$ cat config.mk
export PLATFORM = ihp-sg13g2
export DESIGN_NAME = bmu_issue_stage
export DESIGN_NICKNAME = d
export VERILOG_FILES = /design/src/rtl/bmu_pkg.sv /design/src/rtl/bmu_inst_decoder.sv /design/src/rtl/bmu_issue_stage.sv
export SDC_FILE = /design/constraint.sdc
export NUM_CORES = 1
export LEC_CHECK = 0
export BUFFER_PORTS_ARGS = -buffer_cell sg13g2_buf_2
export CAP_MARGIN = 40
export CORE_MARGIN = 20
export CORE_UTILIZATION = 35
export CTS_CLUSTER_DIAMETER = 80
export CTS_CLUSTER_SIZE = 8
export DETAILED_ROUTE_END_ITERATION = 12
export PLACE_DENSITY = 0.57
export SYNTH_ARGS = -nofsm -noshare
export SYNTH_HDL_FRONTEND = slang
export SYNTH_SLANG_ARGS = --single-unit
$ cat constraint.sdc
create_clock -name clk -period 1.36 [get_ports clk]
set_input_delay 0.136 -clock clk [delete_from_list [all_inputs] [get_ports clk]]
set_output_delay 0.136 -clock clk [all_outputs]
set_load 0.01 [all_outputs]
$ cat src/rtl/bmu_pkg.sv
// Shared types and constants for the BMU issue path.
// Decode encodings, issue-queue depth and queue entry layout.
package bmu_pkg;

  localparam int QUEUE_DEPTH = 4;
  localparam int PTR_W       = 2;
  localparam int CNT_W       = 3;

  localparam logic [6:0] OP_REG  = 7'b0110011;
  localparam logic [6:0] OP_IMM  = 7'b0010011;
  localparam logic [6:0] F7_BASE = 7'b0000000;
  localparam logic [6:0] F7_ALT  = 7'b0100000;

  localparam logic [2:0] F3_AND = 3'b111;
  localparam logic [2:0] F3_XOR = 3'b100;
  localparam logic [2:0] F3_SLL = 3'b001;
  localparam logic [2:0] F3_SRA = 3'b101;

  typedef struct packed {
    logic zbb;
    logic land;
    logic lxor;
    logic sll;
    logic sra;
  } ap_struct;

  typedef struct packed {
    ap_struct    ap;
    logic [31:0] a;
    logic [31:0] b;
    logic        csr_ren;
    logic [31:0] csr_rdata;
  } entry_t;

endpackage

$ cat src/rtl/bmu_inst_decoder.sv
// Combinational RV32 decoder for the BMU subset.
// Reports op flags, immediate select/value and legality.
module bmu_inst_decoder
  import bmu_pkg::*;
(
  input  logic [31:0] instWord,
  output ap_struct    ap,
  output logic        bSel,
  output logic [31:0] imm,
  output logic        legal
);

  logic [6:0] w_op;
  logic [6:0] w_f7;
  logic [2:0] w_f3;
  logic       w_is_reg;
  logic       w_is_imm;

  assign w_op     = instWord[6:0];
  assign w_f3     = instWord[14:12];
  assign w_f7     = instWord[31:25];
  assign w_is_reg = (w_op == OP_REG);
  assign w_is_imm = (w_op == OP_IMM);

  always_comb begin
    ap    = '0;
    bSel  = 1'b0;
    imm   = '0;
    legal = 1'b0;
    unique case (1'b1)
      w_is_reg: begin
        legal = 1'b1;
        case ({w_f7, w_f3})
          {F7_BASE, F3_AND}: ap.land = 1'b1;
          {F7_BASE, F3_XOR}: ap.lxor = 1'b1;
          {F7_BASE, F3_SLL}: ap.sll  = 1'b1;
          {F7_ALT,  F3_SRA}: ap.sra  = 1'b1;
          {F7_ALT,  F3_AND}: begin
            ap.zbb  = 1'b1;
            ap.land = 1'b1;
          end
          {F7_ALT,  F3_XOR}: begin
            ap.zbb  = 1'b1;
            ap.lxor = 1'b1;
          end
          default: legal = 1'b0;
        endcase
      end
      w_is_imm: begin
        bSel  = 1'b1;
        legal = 1'b1;
        imm   = {{20{instWord[31]}}, instWord[31:20]};
        // Shifts take the zero-extended shamt, not the I-imm
        case (w_f3)
          F3_AND: ap.land = 1'b1;
          F3_XOR: ap.lxor = 1'b1;
          F3_SLL: begin
            ap.sll = 1'b1;
            imm    = {27'b0, instWord[24:20]};
            legal  = (w_f7 == F7_BASE);
          end
          F3_SRA: begin
            ap.sra = 1'b1;
            imm    = {27'b0, instWord[24:20]};
            legal  = (w_f7 == F7_ALT);
          end
          default: legal = 1'b0;
        endcase
      end
      default: legal = 1'b0;
    endcase
  end

endmodule

$ cat src/rtl/bmu_issue_stage.sv
// BMU issue stage: decode, 4-deep in-order queue,
// registered one-per-cycle issue to the BMU.
module bmu_issue_stage
  import bmu_pkg::*;
(
  input  logic        clk,
  input  logic        rstL,
  input  logic        scanMode,
  input  logic        flush,
  input  logic        instValid,
  output logic        instReady,
  input  logic [31:0] instWord,
  input  logic [31:0] rs1Data,
  input  logic [31:0] rs2Data,
  input  logic        csrRen,
  input  logic [31:0] csrRdata,
  output logic        validIn,
  output logic [4:0]  ap,
  output logic        csrRenIn,
  output logic [31:0] csrRdataIn,
  output logic [31:0] aIn,
  output logic [31:0] bIn,
  output logic        illegal,
  output logic [2:0]  occupancy
);

  ap_struct    w_ap;
  logic        w_bsel;
  logic [31:0] w_imm;
  logic        w_legal;
  logic        w_acc;
  logic        w_enq;
  logic        w_deq;
  entry_t      w_ent;
  entry_t      w_head;

  entry_t           r_q [QUEUE_DEPTH];
  logic [PTR_W-1:0] r_wp;
  logic [PTR_W-1:0] r_rp;
  logic [CNT_W-1:0] r_cnt;
  logic             r_valid;
  ap_struct         r_ap;
  logic [31:0]      r_a;
  logic [31:0]      r_b;
  logic             r_cren;
  logic [31:0]      r_crd;
  logic             r_ill;

  bmu_inst_decoder u_dec (
    .instWord (instWord),
    .ap       (w_ap),
    .bSel     (w_bsel),
    .imm      (w_imm),
    .legal    (w_legal)
  );

  assign instReady = (r_cnt != CNT_W'(QUEUE_DEPTH));
  assign w_acc     = instValid && instReady && !flush;
  assign w_enq     = w_acc && w_legal;
  assign w_deq     = (r_cnt != '0) && !scanMode && !flush;

  assign w_ent.ap        = w_ap;
  assign w_ent.a         = rs1Data;
  assign w_ent.b         = w_bsel ? w_imm : rs2Data;
  assign w_ent.csr_ren   = csrRen;
  assign w_ent.csr_rdata = csrRdata;
  assign w_head          = r_q[r_rp];

  // Payload storage needs no reset; validity lives in r_cnt
  always_ff @(posedge clk) begin
    if (w_enq) r_q[r_wp] <= w_ent;
  end

  always_ff @(posedge clk or negedge rstL) begin
    if (!rstL) begin
      r_wp    <= '0;
      r_rp    <= '0;
      r_cnt   <= '0;
      r_valid <= 1'b0;
      r_ap    <= '0;
      r_a     <= '0;
      r_b     <= '0;
      r_cren  <= 1'b0;
      r_crd   <= '0;
      r_ill   <= 1'b0;
    end else begin
      r_ill   <= w_acc && !w_legal;
      r_valid <= w_deq;
      r_cren  <= w_deq && w_head.csr_ren;
      if (flush) begin
        r_wp  <= '0;
        r_rp  <= '0;
        r_cnt <= '0;
      end else begin
        if (w_enq) r_wp <= r_wp + 1'b1;
        if (w_deq) r_rp <= r_rp + 1'b1;
        if (w_enq && !w_deq) r_cnt <= r_cnt + 1'b1;
        if (!w_enq && w_deq) r_cnt <= r_cnt - 1'b1;
      end
      if (w_deq) begin
        r_ap  <= w_head.ap;
        r_a   <= w_head.a;
        r_b   <= w_head.b;
        r_crd <= w_head.csr_rdata;
      end
    end
  end

  assign validIn    = r_valid;
  assign ap         = r_ap;
  assign aIn        = r_a;
  assign bIn        = r_b;
  assign csrRenIn   = r_cren;
  assign csrRdataIn = r_crd;
  assign illegal    = r_ill;
  assign occupancy  = r_cnt;

endmodule

==> flow_summary.yaml, run 1 <==
cts:
  cts.path.max_buffers: 3
  numClockSinks: 519
  clk_latency_ns: 0.34
  cts_max_level: 4
  numCtsBuffers: 86
  tritoncts: "built"
  clockRootBuffer: "buf_16"
  clkTransAtPathRegs_ns: 0.03
floorplanning:
  die_width_um: 389
  initial_core_util_pct: 35.5
  die_h_um: 389
  area_of_the_core_sq_um: 120000
  rows: 91
  tapcell.inserted: 0
  design.portCount: 242
  design.die.area_sq_um: 151000
final_layout:
  layout.cells.non_filler: 2315
  layout_common_cells: "dfrbpq_1 (517), mux2_1 (514), tiehi (408)"
  sequential_cell_area_sq_um: 25400
  layout-area-overhead-vs-synth_pct: 29.9
  antenna_cells: 0
  area_of_the_multi_input_gates_sq_um: 14500
  filler_cell_count: 6522
  utilization_pct: 46.1
  final_net_count: 2430
  most_common_cell_after_layout_fill_and_taps_aside: "dfrbpq_1"
  drive_gt1_share_pct: 21.4
placed_design:
  placement.io_buffers: 231
  dpl.hpwl_um: 58900
  dp_cells: 2118
  place_congestion: 0.524
power:
  ir_worst_vdd_uv: 10100
  internal_power_mw: 31.8
  total_net_switching_power_mw: 5.37
  pwr-share-clk_pct: 42.2
  power.static_leakage_nw: 4510
  power.share.sequential_pct: 55.9
  power-per-cell-area_nw_per_um2: 673
  power.combinational.fraction_pct: 1.9
  netSwitchingFraction_pct: 14.4
  power.total_mw: 37.2
drt:
  total_number_of_vias: 13000
  drt-metal2-wl_um: 41800
  drt_iter0_drc: 404
  vias_per_cell: 5.63
  wl_per_cell_um: 33.9
  antenna_left: 0
  drt_wl_total_um: 78600
  drt-pass1-iter-count: 4
  route.metal3.wl_um: 36600
  route.detailed.drc: 0
  metal4WireLength_um: 223
timing:
  pins_over_their_fanout_limit: 1
  timing_hold_violations_final: 0
  maxSlewViolCount: 0
  max_slew.worst_pin.slew_ns: 0.327
  setup_tns_ns: 0
  post-route-min-period_ns: 1.34
  final_clock_period_utilization_by_the_worst_path_pct: 98.7
  clock-skew-final_ns: 0.0106
  setup_viol_count_final: 0
  grt_setup_unrepaired: "true"
  max_freq_mhz: 745
  slew-limit-headroom_pct: 86.9
global_routing:
  first_pass_grt_wire_length_um: 117000
  grt_start_max_net_pins: 17
  antenna_found_initial: 0
  grt_pass1_vias: 15000
  groute.usage.overall_pct: 6.77
  gr-total-overflow: 0
logic_synthesis:
  post_synth_num_cell_types: 33
  yosys_warnings: 1
  ys_seq_elements: 519
  syn_inst: 1400
  syn_area_sq_um: 42500
  synth.yosys.seq_area_share_pct: 59.8
  synth_ff_type: "dfrbpq_1"
  syn_avg_cell_area_sq_um: 30.4
outcome:
  status: "complete, but fails checks"
  failed_checks: "fanout limit"
worst_setup_path:
  worst-setup-path-type: "reg -> reg"
  critical_path.endpoint_type: "flop"
  cp.arrival_ns: 1.56
  setup.worst_path.start_class: "flop"
  worst-path-max-fanout: 8
  cp_data_required_time_ns: 1.58
hold_path:
  worstHoldPathType: "in -> reg"
job:
  drv.max_cap_violation_count: 0
[registers in the layout (all words and copies together), names as in the netlist]
signal,count
bIn,32
occupancy,3
ap,5
csrRdataIn,32
illegal,1
validIn,1
r_rp,2
csrRenIn,1
r_q,408
r_wp,2
aIn,32
[cells in the mapped netlist, types with 3 or more instances]
master / n / area share, %
a21o_1: 24 / 0.72
a21oi_1: 3 / 0.064
and2_1: 5 / 0.11
buf_1: 67 / 1.1
buf_16: 35 / 3.7
buf_2: 14 / 0.30
buf_4: 12 / 0.41
buf_8: 9 / 0.50
dfrbpq_1: 519 / 60
inv_1: 6 / 0.077
mux2_1: 514 / 22
mux4_1: 102 / 9.1
nand2_1: 18 / 0.31
nand2b_1: 4 / 0.085
nand3_1: 4 / 0.085
nor2_1: 12 / 0.20
nor3_1: 5 / 0.11
nor4_1: 7 / 0.18
nor4_2: 4 / 0.20
o21ai_1: 11 / 0.23
or3_1: 5 / 0.15
or4_1: 4 / 0.14
xor2_1: 3 / 0.10
[power by group through the flow]
stage	combinational (mW)	clock, mW	sequential (mW)
floorplan	0.282	0	20.9
global placement	0.568	0	20.9
detailed placement	0.576	0	20.9
CTS	0.704	15.9	20.8
global route	0.806	16.5	20.8
finish	0.721	15.7	20.8
[final timing paths]
path	from	end	slack [ns]	cells after the start
setup / recovery	occupancy[1]$_DFFE_PN0P_	r_q[3][1]$_DFFE_PP_	0.02	9
hold / removal	scanMode	r_rp[0]$_DFFE_PN0P_	0.11	4
setup reg to reg	occupancy[1]$_DFFE_PN0P_	r_q[3][1]$_DFFE_PP_	0.02	9
hold reg to reg	csrRdataIn[0]$_DFFE_PN0P_	csrRdataIn[0]$_DFFE_PN0P_	0.31	1
max in group asynchronous	rstL	bIn[15]$_DFFE_PN0P_	0.72	3
min in group asynchronous	rstL	csrRdataIn[14]$_DFFE_PN0P_	0.12	1
[final cells by class]
| class | count | area share, % |
|---|---|---|
| sequential | 519 | 46.0 |
| clock inverter | 6 | 0.0820 |
| timing repair buffer | 538 | 14.0 |
| clock buffer | 101 | 8.25 |
| multi-input combinational | 737 | 26.2 |
| tie | 408 | 5.36 |
| inverter | 6 | 0.0591 |
[layer usage]
layer	GRT usage [%]	share of wire [%]	up-vias
Metal1	-	-	7081
Metal2	15.8	53	5918
Metal3	11.6	47	43
Metal4	0	0.28	0
Metal5	0	0	-
[what timing repair did]
item                                    in CTS  in global routing
endpoints found under the hold margin      260                  4
gates resized for setup                      3                 85
hold buffers                                64                  1
endpoints found under the setup margin      96                368
pin swaps                                    1                  4
setup buffers                                1                 24
[through the flow]
| stage | setup WS (ns) | hold slack, ns | instance area [sq um] |
|---|---|---|---|
| detailed placement | -0.424 | 0.309 | 48300 |
| finish | 0.0171 | 0.112 | 55300 |
| CTS | -0.00829 | -0.0526 | 53900 |
| global route | -0.0732 | 0.0782 | 55300 |
| global placement | -0.439 | 0.307 | 48300 |
| floorplan | -0.0487 | 0.233 | 45500 |
[kinds of logic (layout without fill, tap and decap cells)]
kind of cell,Yosys count,count (layout),synth area share (%)
and+or+nand+nor,78,78,1.84
other,1,408,0.0171
AOI/OAI and AO/OA,39,39,1.04
xor gates and xnor gates,4,4,0.136
DFF,519,519,59.8
buffers and inverters,143,651,6.16
muxes,616,616,31.1
[worst max-delay path, cell delays in order, from the launching register on]
cell	delay [ns]
dfrbpq_2	0.18
nor2_2	0.04
a21o_1	0.13
nand2b_1	0.11
buf_8	0.10
nor4_2	0.17
buf_2	0.15
buf_16	0.10
buf_16	0.09
mux2_1	0.16
(Power assumes the default switching activity.)
==> inputs of run 2 (changes only) <==
--- a/config.mk
+++ b/config.mk
@@ -13,6 +13,7 @@
 export CTS_CLUSTER_SIZE = 8
 export DETAILED_ROUTE_END_ITERATION = 12
 export PLACE_DENSITY = 0.57
+export RECOVER_POWER = 25
 export SYNTH_ARGS = -nofsm -noshare
 export SYNTH_HDL_FRONTEND = slang
 export SYNTH_SLANG_ARGS = --single-unit
==> run 2 against run 1 <==
Compared with the run above: the flow still finishes with violations (fanout limit); core utilization is essentially flat; register-to-register slack barely moved; die area stayed put; clock skew is 0.00077 ns higher; first-iteration DRC count is 1.2% higher; clock power barely moved; clock-buffer cell count stayed put; routed wire length hardly changed; total power about the same; fmax fell by 0.11%; critical endpoint unchanged.
==> flow_summary.yaml, run 2 (same netlist as run 1, synthesis figures left out) <==
outcome:
  status: "complete, but fails checks"
  failed_checks: "fanout limit"
timing:
  slew-limit-headroom_pct: 84.6
  final_clock_period_utilization_by_the_worst_path_pct: 98.9
  post-route-min-period_ns: 1.34
  max_freq_mhz: 744
  maxSlewViolCount: 0
  final_critical_path_setup_slack_ns: 0.0156
  hold_ws_ns: 0.111
  setup_viol_count_final: 0
  clock-skew-final_ns: 0.0113
  timing_hold_violations_final: 0
  grt_setup_unrepaired: "true"
  pins_over_their_fanout_limit: 1
  max_slew.worst_pin.slew_ns: 0.386
worst_setup_path:
  setup.worst_path.start_class: "flop"
  critical_path.endpoint_type: "flop"
  worst-path-max-fanout: 8
  reg2reg_depth: 9
  cp_data_required_time_ns: 1.58
  worst-setup-path-type: "reg -> reg"
  cp.arrival_ns: 1.56
hold_path:
  holdPathStages: 4
  worstHoldPathType: "in -> reg"
final_layout:
  drive_gt1_share_pct: 21.0
  area_of_the_multi_input_gates_sq_um: 14500
  sequential_cell_area_sq_um: 25400
  filler_cell_count: 6527
  layout-area-overhead-vs-synth_pct: 29.9
  largest-register: "r_q"
  max_ffs_per_register: 408
  final_net_count: 2430
  utilization_pct: 46.1
  layout_common_cells: "dfrbpq_1 (517), mux2_1 (514), tiehi (408)"
  most_common_cell_after_layout_fill_and_taps_aside: "dfrbpq_1"
  antenna_cells: 0
drt:
  antenna_left: 0
  wl_per_cell_um: 34.0
  highest_layer: "Metal4"
  route.detailed.drc: 0
  route.metal3.wl_um: 36600
  vias_per_cell: 5.65
  metal4WireLength_um: 151
  drt-metal2-wl_um: 41900
  drt_wl_total_um: 78600
  drt-pass1-iter-count: 4
  drt_iter0_drc: 409
  total_number_of_vias: 13100
cts:
  clockRootBuffer: "buf_16"
  tritoncts: "built"
  clkTransAtPathRegs_ns: 0.03
  cts.path.max_buffers: 3
  clk_latency_ns: 0.34
  numCtsBuffers: 86
  numClockSinks: 519
  cts_max_level: 4
global_routing:
  grt_start_max_net_pins: 17
  gr-total-overflow: 0
  groute.usage.overall_pct: 6.77
  grt_pass1_vias: 15000
  first_pass_grt_wire_length_um: 117000
  antenna_found_initial: 0
floorplanning:
  design.die.area_sq_um: 151000
  tapcell.inserted: 0
  area_of_the_core_sq_um: 120000
  design.portCount: 242
  die_h_um: 389
  initial_core_util_pct: 35.5
  die_width_um: 389
  rows: 91
power:
  power-per-cell-area_nw_per_um2: 673
  total_net_switching_power_mw: 5.37
  pwr-share-clk_pct: 42.2
  power.combinational.fraction_pct: 1.9
  ir_worst_vdd_uv: 10100
  internal_power_mw: 31.8
  power.share.sequential_pct: 55.9
  netSwitchingFraction_pct: 14.5
  power.total_mw: 37.2
  power.static_leakage_nw: 4510
placed_design:
  place_congestion: 0.524
  placement.io_buffers: 231
  dpl.hpwl_um: 58900
  pre_cts_slack_ns: -0.424
job:
  drv.max_cap_violation_count: 0
==> run 2: final timing paths <==
path | end | start | slack [ns]
max | r_q[3][1]$_DFFE_PP_ | occupancy[1]$_DFFE_PN0P_ | 0.02
min | r_rp[0]$_DFFE_PN0P_ | scanMode | 0.11
max reg2reg | r_q[3][1]$_DFFE_PP_ | occupancy[1]$_DFFE_PN0P_ | 0.02
min reg2reg | csrRdataIn[0]$_DFFE_PN0P_ | csrRdataIn[0]$_DFFE_PN0P_ | 0.31
max in group asynchronous | r_wp[0]$_DFFE_PN0P_ | rstL | 0.35
min in group asynchronous | csrRdataIn[15]$_DFFE_PN0P_ | rstL | 0.27
==> run 2: stage by stage <==
stage	TNS, ns	instances	area (sq um)
after CTS	-0.0125	2290	53900
after floorplan	-3.88	1807	45500
after global placement	-156.86	2118	48300
final	0	2315	55300
after global routing	-9.35	2315	55300
after detailed placement	-154.77	2118	48300
==> run 2: repair_timing <==
item	CTS	global route
resized for setup	3	85
pin swaps	1	4
endpoints found under the hold margin	260	4
hold buffers	64	1
endpoints found under the setup margin	96	368
setup buffers	1	24
==> run 2: routing by layer <==
metal | up-vias | GRT usage (%)
Metal5 | - | 0
Metal3 | 49 | 11.6
Metal1 | 7082 | -
Metal2 | 5939 | 15.8
Metal4 | 0 | 0
==> run 2: critical path: stages, from the launching register on <==
cell      delay, ns
dfrbpq_2       0.18
nor2_2         0.04
a21o_1         0.13
nand2b_1       0.11
buf_8          0.10
nor4_2         0.17
buf_2          0.15
buf_16         0.10
buf_16         0.09
mux2_1         0.16
==> run 2: cell type report <==
type / count / area share (%)
tie cells: 408 / 5.36
multi-input cells: 737 / 26.3
clock buffers: 101 / 8.25
clock inverters: 6 / 0.0821
flip-flops and latches: 519 / 46.0
repair buffers: 538 / 14.0
inverters: 6 / 0.0591
==> run 2: power by group through the flow <==
stage / combinational, mW / clock [mW] / sequential [mW]
global placement: 0.568 / 0 / 20.9
floorplan: 0.282 / 0 / 20.9
global route: 0.801 / 16.5 / 20.8
detailed placement: 0.576 / 0 / 20.9
CTS: 0.704 / 15.9 / 20.8
finish: 0.716 / 15.7 / 20.8
==> inputs of run 3 (changes only) <==
--- a/config.mk
+++ b/config.mk
@@ -14,6 +14,7 @@
 export DETAILED_ROUTE_END_ITERATION = 12
 export PLACE_DENSITY = 0.57
 export RECOVER_POWER = 25
+export REMOVE_ABC_BUFFERS = 1
 export SYNTH_ARGS = -nofsm -noshare
 export SYNTH_HDL_FRONTEND = slang
 export SYNTH_SLANG_ARGS = --single-unit
==> run 3 against run 2 <==
Compared with the run above: the run ends with fanout limit, setup timing unresolved; clock skew shrank 0.0042 ns; total power grew 0.14%; register-to-register slack lost 0.04 ns; routed wire length grew 1.2%; first-iteration DRC count grew 3.9%; design area grew 1.9%; critical path type unchanged.
==> flow_summary.yaml, run 3 (same netlist as run 1, synthesis figures left out) <==
power:
  power.static_leakage_nw: 4480
  power-per-cell-area_nw_per_um2: 662
  ir_worst_vdd_uv: 11200
  power.total_mw: 37.2
worst_setup_path:
  crit_path_start: "occupancy[1]$_DFFE_PN0P_"
  worst-path-max-fanout: 8
  critical_path.endpoint_type: "flop"
  worst-setup-path-type: "reg -> reg"
  cp_data_required_time_ns: 1.57
  crit-reg2reg-launch: "occupancy[1]$_DFFE_PN0P_"
  reg2reg_depth: 9
  setup.worst_path.start_class: "flop"
  cp.arrival_ns: 1.60
  timing.reg2reg.setup_slack_ns: -0.03
hold_path:
  holdPathStages: 3
  worstHoldPathType: "in -> reg"
  hp-start: "flush"
timing:
  final_clock_period_utilization_by_the_worst_path_pct: 102
  clock-skew-final_ns: 0.00714
  hold_ws_ns: 0.115
  timing_hold_violations_final: 0
  final_critical_path_setup_slack_ns: -0.0261
  grt_setup_unrepaired: "true"
  slew-limit-headroom_pct: 85.4
  max_freq_mhz: 721
  pins_over_their_fanout_limit: 1
  post-route-min-period_ns: 1.39
  setup_viol_count_final: 75
  max_slew.worst_pin.slew_ns: 0.365
  maxSlewViolCount: 0
floorplanning:
  design.portCount: 242
  design.die.area_sq_um: 151000
  rows: 91
  tapcell.inserted: 0
  die_width_um: 389
  die_h_um: 389
  initial_core_util_pct: 35.5
  area_of_the_core_sq_um: 120000
final_layout:
  layout-area-overhead-vs-synth_pct: 32.3
  final_net_count: 2466
  largest-register: "r_q"
  max_ffs_per_register: 408
  most_common_cell_after_layout_fill_and_taps_aside: "dfrbpq_1"
  design_area_sq_um: 56300
  drive_gt1_share_pct: 22.5
  antenna_cells: 0
  layout.cells.non_filler: 2351
  layout_common_cells: "dfrbpq_1 (518), mux2_1 (514), tiehi (408)"
cts:
  tritoncts: "built"
  numClockSinks: 519
  clkTransAtPathRegs_ns: 0.02
  cts_max_level: 4
  numCtsBuffers: 86
  cts.path.max_buffers: 3
  clockRootBuffer: "buf_16"
  clk_latency_ns: 0.33
drt:
  drt-pass1-iter-count: 5
  vias_per_cell: 5.62
  antenna_left: 0
  total_number_of_vias: 13200
  drt_wl_total_um: 79500
  route.detailed.drc: 0
  wl_per_cell_um: 33.8
  drt_iter0_drc: 425
placed_design:
  post_dp_cell_area_sq_um: 48800
  dpl.hpwl_um: 60100
  placement.io_buffers: 231
  place_congestion: 0.525
  dp_cells: 2139
outcome:
  failed_checks: "fanout limit, setup timing"
  status: "complete, but fails checks"
global_routing:
  grt_start_max_net_pins: 17
  groute.usage.overall_pct: 6.81
  gr-total-overflow: 0
  antenna_found_initial: 1
  grt_pass1_vias: 15100
  first_pass_grt_wire_length_um: 118000
job:
  drv.max_cap_violation_count: 0
-- run 3: path summary, 6_finish.rpt --
kind	end
setup / recovery	r_q[2][44]$_DFFE_PP_
hold / removal	r_wp[0]$_DFFE_PN0P_
setup reg to reg	r_q[2][44]$_DFFE_PP_
hold reg to reg	r_q[1][11]$_DFFE_PP_
max in group asynchronous	csrRdataIn[22]$_DFFE_PN0P_
min in group asynchronous	bIn[30]$_DFFE_PN0P_
-- run 3: final cells by class --
cell class              count  area (sq um)
repair buffers            574          8730
multi-input cells         737         14500
clock inverters             5          34.5
fillers                  6431         63600
tie cells                 408          2960
flip-flops and latches    519         25400
clock buffers             102          4580
inverters                   6          32.7
-- run 3: what timing repair did --
item | in CTS | in global routing
pin swaps | 6 | 5
setup buffers | 27 | 21
endpoints found under the setup margin | 299 | 331
hold endpoints to repair | 258 | 4
gates resized for setup | 48 | 88
hold buffers | 64 | 1
-- run 3: through the flow --
stage          setup TNS (ns)  util, %  worst slack (ns)
2_1_floorplan        -1606.89        -             -4.45
3_3_place_gp          -112.65     40.7            -0.342
3_5_place_dp           -98.30     40.7            -0.309
4_1_cts                 -4.29     46.1           -0.0806
5_1_grt                -19.22     47.0            -0.113
6_report               -0.611     47.0           -0.0261
-- run 3: report_power, final --
group / total, mW / internal, mW / switching [mW]
registers: 20.8 / 20.8 / 0.0173
clock network: 15.7 / 10.8 / 4.96
logic: 0.721 / 0.318 / 0.403
-- run 3: per-layer routing --
layer,wire (um),GRT usage (%),vias to the layer above
Metal5,17,0,-
Metal4,317,0,4
Metal3,37300,11.9,68
Metal2,41900,15.7,5997
Metal1,-,-,7150
-- run 3: critical path: stages (launching register included) --
cell and delay (ns):
dfrbpq_1 0.18, nor2_2 0.04, a21o_1 0.12, nand2b_2 0.13, buf_8 0.10, nor4_2 0.17
buf_4 0.17, buf_16 0.10, buf_16 0.08, mux2_1 0.16
